**config.mk**
```make
export PLATFORM = asap7
export DESIGN_NAME = joypad_poller
export DESIGN_NICKNAME = d
export VERILOG_FILES = /design/src/rtl/joypad_pkg.sv /design/src/rtl/joypad_sync_2ff.sv /design/src/rtl/joypad_poller.sv
export SDC_FILE = /design/constraint.sdc
export NUM_CORES = 1
export LEC_CHECK = 0
export BUFFER_PORTS_ARGS = -buffer_cell BUFx2_ASAP7_75t_R
export CAP_MARGIN = 25
export CORE_MARGIN = 1
export CORE_UTILIZATION = 60
export CORNER = WC
export CTS_CLUSTER_DIAMETER = 25
export CTS_CLUSTER_SIZE = 16
export DETAILED_ROUTE_END_ITERATION = 8
export HOLD_SLACK_MARGIN = 15.0
export PLACE_DENSITY = 0.86
export SYNTH_ARGS = -nofsm -noshare
export SYNTH_HDL_FRONTEND = slang
export SYNTH_SLANG_ARGS = --single-unit
```
**constraint.sdc**
```tcl
# times in ps, capacitances in fF
create_clock -name clk -period 600 [get_ports clk]
set_input_delay 60 -clock clk [delete_from_list [all_inputs] [get_ports clk]]
set_output_delay 60 -clock clk [all_outputs]
set_load 2 [all_outputs]
```
**src/rtl/joypad_pkg.sv**
```systemverilog
// Shared types and constants for the NES joypad poller.
package joypad_pkg;

  localparam int unsigned NUM_BITS = 8;

  // Bit positions within a button byte, in controller shift order.
  localparam int unsigned BTN_A      = 0;
  localparam int unsigned BTN_B      = 1;
  localparam int unsigned BTN_SELECT = 2;
  localparam int unsigned BTN_START  = 3;
  localparam int unsigned BTN_UP     = 4;
  localparam int unsigned BTN_DOWN   = 5;
  localparam int unsigned BTN_LEFT   = 6;
  localparam int unsigned BTN_RIGHT  = 7;

  typedef enum logic [2:0] {
    StIdle,
    StLatch,
    StSettle,
    StHigh,
    StLow,
    StDone
  } state_t;

endpackage

```
**src/rtl/joypad_sync_2ff.sv**
```systemverilog
// Two-flop synchroniser for the two asynchronous pad data lines.
module joypad_sync_2ff (
  input  logic       clk,
  input  logic       reset,
  input  logic [1:0] d,
  output logic [1:0] q
);

  logic [1:0] meta;

  // Two back-to-back flops give metastability time to resolve.
  always_ff @(posedge clk or posedge reset) begin
    if (reset) begin
      meta <= '0;
      q    <= '0;
    end else begin
      meta <= d;
      q    <= meta;
    end
  end

endmodule

```
**src/rtl/joypad_poller.sv**
```systemverilog
// Host-side NES controller poller: strobes both pads, clocks out 8 bits
// LSB-first and presents them as parallel button bytes.
// Optional macro JOYPAD_ACTIVE_LOW_EN: invert pad data (pads drive 0 = pressed).
module joypad_poller
  import joypad_pkg::*;
#(
  parameter int unsigned CLK_DIV       = 4,
  parameter int unsigned POLL_INTERVAL = 200,
  parameter int unsigned CNT_W         = 16
) (
  input  logic       clk,
  input  logic       reset,
  input  logic       enable,
  input  logic       poll_req,
  input  logic [1:0] pad_data,
  output logic       pad_strobe,
  output logic [1:0] pad_clock,
  output logic [7:0] buttons1,
  output logic [7:0] buttons2,
  output logic       valid,
  output logic       busy
);

  state_t           state_q, state_d;
  logic [CNT_W-1:0] phase_q, phase_d;
  logic [CNT_W-1:0] ivl_q, ivl_d;
  logic [2:0]       idx_q, idx_d;
  logic [7:0]       sr1_q, sr1_d, sr2_q, sr2_d;
  logic [7:0]       btn1_q, btn1_d, btn2_q, btn2_d;
  logic             strobe_q, clock_q, valid_q, busy_q;
  logic [1:0]       data_sync, sample;
  logic             phase_last, tick;

  joypad_sync_2ff u_sync (
    .clk   (clk),
    .reset (reset),
    .d     (pad_data),
    .q     (data_sync)
  );

`ifdef JOYPAD_ACTIVE_LOW_EN
  assign sample = ~data_sync;
`else
  assign sample = data_sync;
`endif

  assign phase_last = (phase_q == CNT_W'(CLK_DIV - 1));
  assign tick       = enable && (ivl_q == CNT_W'(POLL_INTERVAL - 1));

  // Interval counter: free-runs while enabled, wrap is the poll tick.
  always_comb begin
    ivl_d = '0;
    if (enable) begin
      ivl_d = tick ? '0 : ivl_q + CNT_W'(1);
    end
  end

  // Next-state, phase counting and bit capture.
  always_comb begin
    state_d = state_q;
    phase_d = phase_q + CNT_W'(1);
    idx_d   = idx_q;
    sr1_d   = sr1_q;
    sr2_d   = sr2_q;
    btn1_d  = btn1_q;
    btn2_d  = btn2_q;
    case (state_q)
      StIdle: begin
        phase_d = '0;
        // Requests and ticks are only honoured here, so overlaps are dropped.
        if (poll_req || tick) begin
          state_d = StLatch;
          sr1_d   = '0;
          sr2_d   = '0;
        end
      end
      StLatch: begin
        if (phase_last) begin
          state_d = StSettle;
          phase_d = '0;
        end
      end
      StSettle: begin
        if (phase_last) begin
          state_d       = StHigh;
          phase_d       = '0;
          sr1_d[BTN_A]  = sample[0];
          sr2_d[BTN_A]  = sample[1];
          idx_d         = 3'(BTN_B);
        end
      end
      StHigh: begin
        if (phase_last) begin
          state_d = StLow;
          phase_d = '0;
        end
      end
      StLow: begin
        if (phase_last) begin
          phase_d      = '0;
          sr1_d[idx_q] = sample[0];
          sr2_d[idx_q] = sample[1];
          if (idx_q == 3'(NUM_BITS - 1)) begin
            state_d = StDone;
            // Load outputs on entry to DONE so they change together with valid.
            btn1_d  = sr1_d;
            btn2_d  = sr2_d;
          end else begin
            idx_d   = idx_q + 3'd1;
            state_d = StHigh;
          end
        end
      end
      StDone: begin
        state_d = StIdle;
        phase_d = '0;
      end
      default: begin
        state_d = StIdle;
        phase_d = '0;
      end
    endcase
  end

  // State and datapath registers; pad outputs registered from next state to stay glitch-free.
  always_ff @(posedge clk or posedge reset) begin
    if (reset) begin
      state_q  <= StIdle;
      phase_q  <= '0;
      ivl_q    <= '0;
      idx_q    <= '0;
      sr1_q    <= '0;
      sr2_q    <= '0;
      btn1_q   <= '0;
      btn2_q   <= '0;
      strobe_q <= 1'b0;
      clock_q  <= 1'b0;
      valid_q  <= 1'b0;
      busy_q   <= 1'b0;
    end else begin
      state_q  <= state_d;
      phase_q  <= phase_d;
      ivl_q    <= ivl_d;
      idx_q    <= idx_d;
      sr1_q    <= sr1_d;
      sr2_q    <= sr2_d;
      btn1_q   <= btn1_d;
      btn2_q   <= btn2_d;
      strobe_q <= (state_d == StLatch);
      clock_q  <= (state_d == StHigh);
      valid_q  <= (state_d == StDone);
      busy_q   <= (state_d != StIdle);
    end
  end

  assign pad_strobe = strobe_q;
  assign pad_clock  = {2{clock_q}};
  assign buttons1   = btn1_q;
  assign buttons2   = btn2_q;
  assign valid      = valid_q;
  assign busy       = busy_q;

endmodule

```
-- After elaboration in Yosys (flattened, before gate mapping)
Cells that the tools add are included.
- add/subtract/negate cells: 3
- magnitude comparators: 2
- equal/unequal tests: 14
- multiplexer cells: 28
- reductions and logical operators: 13
- operators with widths (cell ; count):
    2-to-1 mux 16 bit ; 4
    adder 16 x 1 -> 16 bit, second input constant ; 2
    one-hot mux 7 bit (2 select lines) ; 2
    2-to-1 mux 3 bit ; 9
    2-to-1 mux 8 bit ; 3
    bitwise mux 8 bit ; 2
    == test 16 x 2 -> 1 bit, second input constant ; 1
    == test 16 x 8 -> 1 bit, second input constant ; 1
    one-hot mux 3 bit (5 select lines) ; 1
    == test 3 x 2 -> 1 bit, second input constant ; 3
    == test 3 bit, second input constant ; 3
    inequality test 2 bit, second input constant ; 4
    AND reduction 4 bit ; 2
    == test 3 x 1 -> 1 bit, second input constant ; 2
    one-hot mux 1 bit (3 select lines) ; 2
    one-hot mux 3 bit (2 select lines) ; 1
    AND reduction 3 bit ; 2
    nonzero test 3 bit ; 2
    < comparator 3 x 4 -> 1 bit, second input constant ; 1
    nonzero test 2 bit ; 2
    OR reduction 4 bit ; 1
    adder 3 x 1 -> 3 bit, second input constant ; 1
    demux 1 bit (select 3 bit) ; 1
    >= comparator 3 x 1 -> 1 bit, second input constant ; 1
    4 further kinds ; 7
- register bits after elaboration: 78
- bits of input ports: 6
- output and inout port bits: 21
- word-level logic and storage cells: 76

-- Depth between registers and ports, before layout
- depth after elaboration: 7
- depth in mapped cells: 9
- gate-level depth less buffers: 7

-- Modules after synthesis
A second synthesis with hierarchy kept.
- cells, all modules: 396
- area, all modules: 57.474 sq um
- modules (own cells, without submodules) (module ; times used ; cells an instance ; area each (sq um) ; seq. area each (sq um)):
    joypad_poller ; 1 ; 386 ; 55.550 ; 27.294
    joypad_sync_2ff ; 1 ; 10 ; 1.925 ; 1.516

-- Worst setup path before layout
Ideal clock, no wire load.
- kind: reg-to-reg
- start: register ivl_q[0]
- end: register ivl_q[14]
- setup time: 33.9 ps
- arrival time: 458.4 ps
- data required time: 566.1 ps
- path slack: 107.7 ps
- cell stages (with the launch flop): 6
- buffers on the path: 0
- period minus slack after synthesis: 492.3 ps
- cell sequence: DFFASRHQNx1 OR5x2 OR5x2 OR3x1 XOR2x2 AND2x2
- word-level cells in the longest chain between the ends: 4
- elaborated cells on any way between the ends: 5
- classes of those cells: add/sub (1); eq/ne (1); mux (2); reduce/logical (1)
- RTL lines (item ; line ; RTL):
    from (decl) ; joypad_poller.sv:26 ; logic [CNT_W-1:0] ivl_q, ivl_d;
    from (signal assigned) ; joypad_poller.sv:143 ; ivl_q <= ivl_d;
    branches (longest 2 deep; another with adder 16 x 1 -> 16 bit) ; -- ;
    2-to-1 mux 16 bit (*) ; joypad_poller.sv:54 ; ivl_d = tick ? '0 : ivl_q + CNT_W'(1);
    2-to-1 mux 16 bit (*) ; joypad_poller.sv:53 ; if (enable) begin
    named net ivl_d[14] ; joypad_poller.sv:26 ;
Mark *: on every way through the listed nets, which the timed path passes.
A chain may end at the register's enable or synchronous reset.

-- Worst setup path in the final report
- start: register phase_q[12]
- end: register btn1_q[0] (netlist: buttons1[0])
- word-level cells in the longest chain between the ends: 2
- RTL lines (item ; line ; RTL):
    from (decl) ; joypad_poller.sv:25 ; logic [CNT_W-1:0] phase_q, phase_d;
    from (signal assigned) ; joypad_poller.sv:142 ; phase_q <= phase_d;
    == test 16 x 2 -> 1 bit ; joypad_poller.sv:47 ; assign phase_last = (phase_q == CNT_W'(CLK_DIV - 1));
    AND reduction 3 bit (no line) ; -- ;
    to (signal assigned) ; joypad_poller.sv:147 ; btn1_q <= btn1_d;
    to (decl) ; joypad_poller.sv:29 ; logic [7:0] btn1_q, btn1_d, btn2_q, btn2_d;
No other way between the ends.

==> metrics.yaml <==
status: "finished, final reports clean"
firstDrtPassIters: 4
worstSetupStartpointType: "register"
critPathSlowestCell: "DFFASRHQNx1"
dp_hpwl_um: 677.6
finalPower_uw: 248.3
end_kind: "register"
hold_path.class: "input port to register"
grt_util_all_layers: 0.08866
drive_above_1_share: 0.2386
grt_pass1_wl_um: 1588
synthCells: 371
setup_slack_ps: 69.40
clock_path_buffers: 2
cts_made_buffers: 9
startpoint: "phase_q[12]"
start_util: 0.6167
synth-xor-area-share: 0.02577
timing.hold.ws_ps: 25.98
powerDensity_nw_per_um2: 3872
hold_start: "enable"
slew_viol_final: 0
antenna_cells: 0
critPathMaxStageDelay_ps: 117
period_share: 0.8843
reg2reg_slack_ps: 69
cap_violations: 0
drtAntennaViolNets: 0
clk_pin_slew_ps: 59
max_clock_freq_ghz: 1.885
criticalPathCategory: "register to register"
period_needed_ps: 530.6
drtIter0Drc: 132
dieArea_sq_um: 136.0
vdd_drop_max_mv: 2.256
overflow: 0
critPathTopFamily: "simple AND/OR/NAND/NOR gates"
routedLengthm2_um: 346
drc: 0
synth_compound_gate_area_share: 0.1426
cts.sink_count: 76
layout_common_cells: "DFFASRHQNx1, TIEHIx1, BUFx2, NAND2x1, INVx1"
maxSlewHeadroom: 0.2818
skew_ps: 10.91
cts_max_level: 3
ys_ff_latch: 76
drt-total-wl_um: 936
cts_root_buf: "BUFx2"
worst_slew_pin_slew_ps: 229.8
cp_max_fo: 25
cts_tree: "built"
die_w_um: 11.66
ys_seq_area_frac: 0.5143
crit_chain: "AND4x1 -> AND5x1 -> AND2x2 -> NAND2x1 -> INVx3 -> OA211x2 -> AO21x1"
pre_cts_slack_ps: 80.69
core-area_sq_um: 90.83
syn_area_sq_um: 56.02
yosys_warnings: 1
grt_max_degree: 51
utilization: 0.7061
setup_violations: 0
fin_tns_setup_ps: 0
rsz0062_at_grt: "false"
synthAdderAreaFrac: 0
gp_congestion: 0.5629
power.leakage_nw: 666.4
arrival_ps: 601
cts_repair_resize_count: 0
finalHoldViolCount: 0
via_per_inst: 6.775
syn_area_per_cell_sq_um: 0.1510
synthSimpleGateAreaFrac: 0.2631
fillers: 436
rows: 35
wire_per_inst_um: 1.696
syn2layout_area_growth_pct: 14.50
fp.dieH_um: 11.66
pin_count: 27
wl_m4_um: 84
cp.required_ps: 670
m3WireLength_um: 483
path_buf_inv: 1
netlist-cell-type-count: 34
synth_comb_area_leader: "simple AND/OR/NAND/NOR gates"
crit-reg2reg-launch: "phase_q[12]"
numPortBuffers: 26
nets: 485
grt_pass1_vias: 3474
vias: 3740
clkLatencyLatePin_ps: 100
==> sequential cells by signal, summed over array words and instances, names as in the netlist <==
name and count:
busy 1, buttons1 8, sr1_q 7, buttons2 8, sr2_q 7, clock_q 1
u_sync.q 2, pad_strobe 1, state_q 3, valid 1, phase_q 16, u_sync.meta 2
ivl_q 16, idx_q 3
==> stage by stage <==
stage | std cells | cell area (sq um)
6_report | 552 | 64.14
5_1_grt | 552 | 64.14
4_1_cts | 552 | 64.14
3_5_place_dp | 530 | 62.24
3_3_place_gp | 530 | 62.24
2_1_floorplan | 446 | 59.30
==> per-layer routing <==
metal / share of wire / GRT usage / up-vias
M2: 0.37 / 0.2061 / 2051
M3: 0.52 / 0.1826 / 237
M4: 0.090 / 0.01892 / 30
M5: 0.024 / 0.02694 / 0
M6: 0 / 0 / 0
M1: - / - / 1422
M7: 0 / 0 / -
==> power by group <==
| group | internal (mW) | switching (mW) | leakage, nW | total (mW) |
|---|---|---|---|---|
| combinational | 0.0354 | 0.0402 | 496 | 0.0762 |
| sequential | 0.0941 | 0.0140 | 149 | 0.108 |
| clock | 0.0247 | 0.0392 | 20.9 | 0.0639 |
==> tightest hold or removal path, cell delays in order <==
cell    delay (ps)
BUFx2           23
BUFx2           43
AND3x2          34
==> Yosys cell counts, drive strengths merged <==
master / instances / area share
XNOR2: 2 / 0.0057
NAND2: 36 / 0.056
BUF: 18 / 0.026
AO22: 2 / 0.0047
AND4: 17 / 0.031
DFFASRHQN: 76 / 0.51
AO221: 1 / 0.0026
XOR2: 7 / 0.020
AND5: 1 / 0.0021
OA211: 4 / 0.0083
OR4: 16 / 0.029
NAND3: 1 / 0.0029
TIEHI: 1 / 0.00078
OA21: 14 / 0.026
AOI21: 6 / 0.012
OAI21: 21 / 0.044
OA22: 1 / 0.0026
AO21: 21 / 0.033
OR5: 5 / 0.011
AND3: 32 / 0.050
AO32: 1 / 0.0021
OAI22: 3 / 0.0078
OR3: 16 / 0.025
OR2: 8 / 0.013
NOR2: 9 / 0.014
AND2: 18 / 0.028
INV: 34 / 0.027
==> final timing paths <==
| check | endpoint | depth (start not counted) |
|---|---|---|
| min in group asynchronous | buttons2[4] | 3 |
| worst max-delay path | buttons1[0] | 7 |
| worst min register to register | u_sync.q[0] | 1 |
| max in group asynchronous | ivl_q[5] | 4 |
| worst max register to register | buttons1[0] | 7 |
| worst min-delay path | ivl_q[15] | 3 |
==> cell families after synthesis <==
group	Yosys count
AOI/OAI and AO/OA	74
xor gates and xnor gates	9
buffers and inverters	52
DFF	76
and+or+nand+nor	159
other	1
==> timing repair <==
action	in CTS	in global routing
endpoints found under the hold margin	62	0
setup endpoints to repair	0	0
hold buffers	8	0
setup buffers	0	0
==> area by class of cell <==
cell class                 instances  area [sq um]  share of cell area
clock buffer                      11         1.064             0.01659
clock inverter                     3        0.2479            0.003865
inverter                          34         1.545             0.02410
multi-input combinational        242         24.17              0.3769
sequential                        76         28.81              0.4492
tap                               70         2.041             0.03183
tie                               76         3.324             0.05183
timing repair buffer              40         2.931             0.04569
Note: power is estimated with default switching activity, not from simulation.
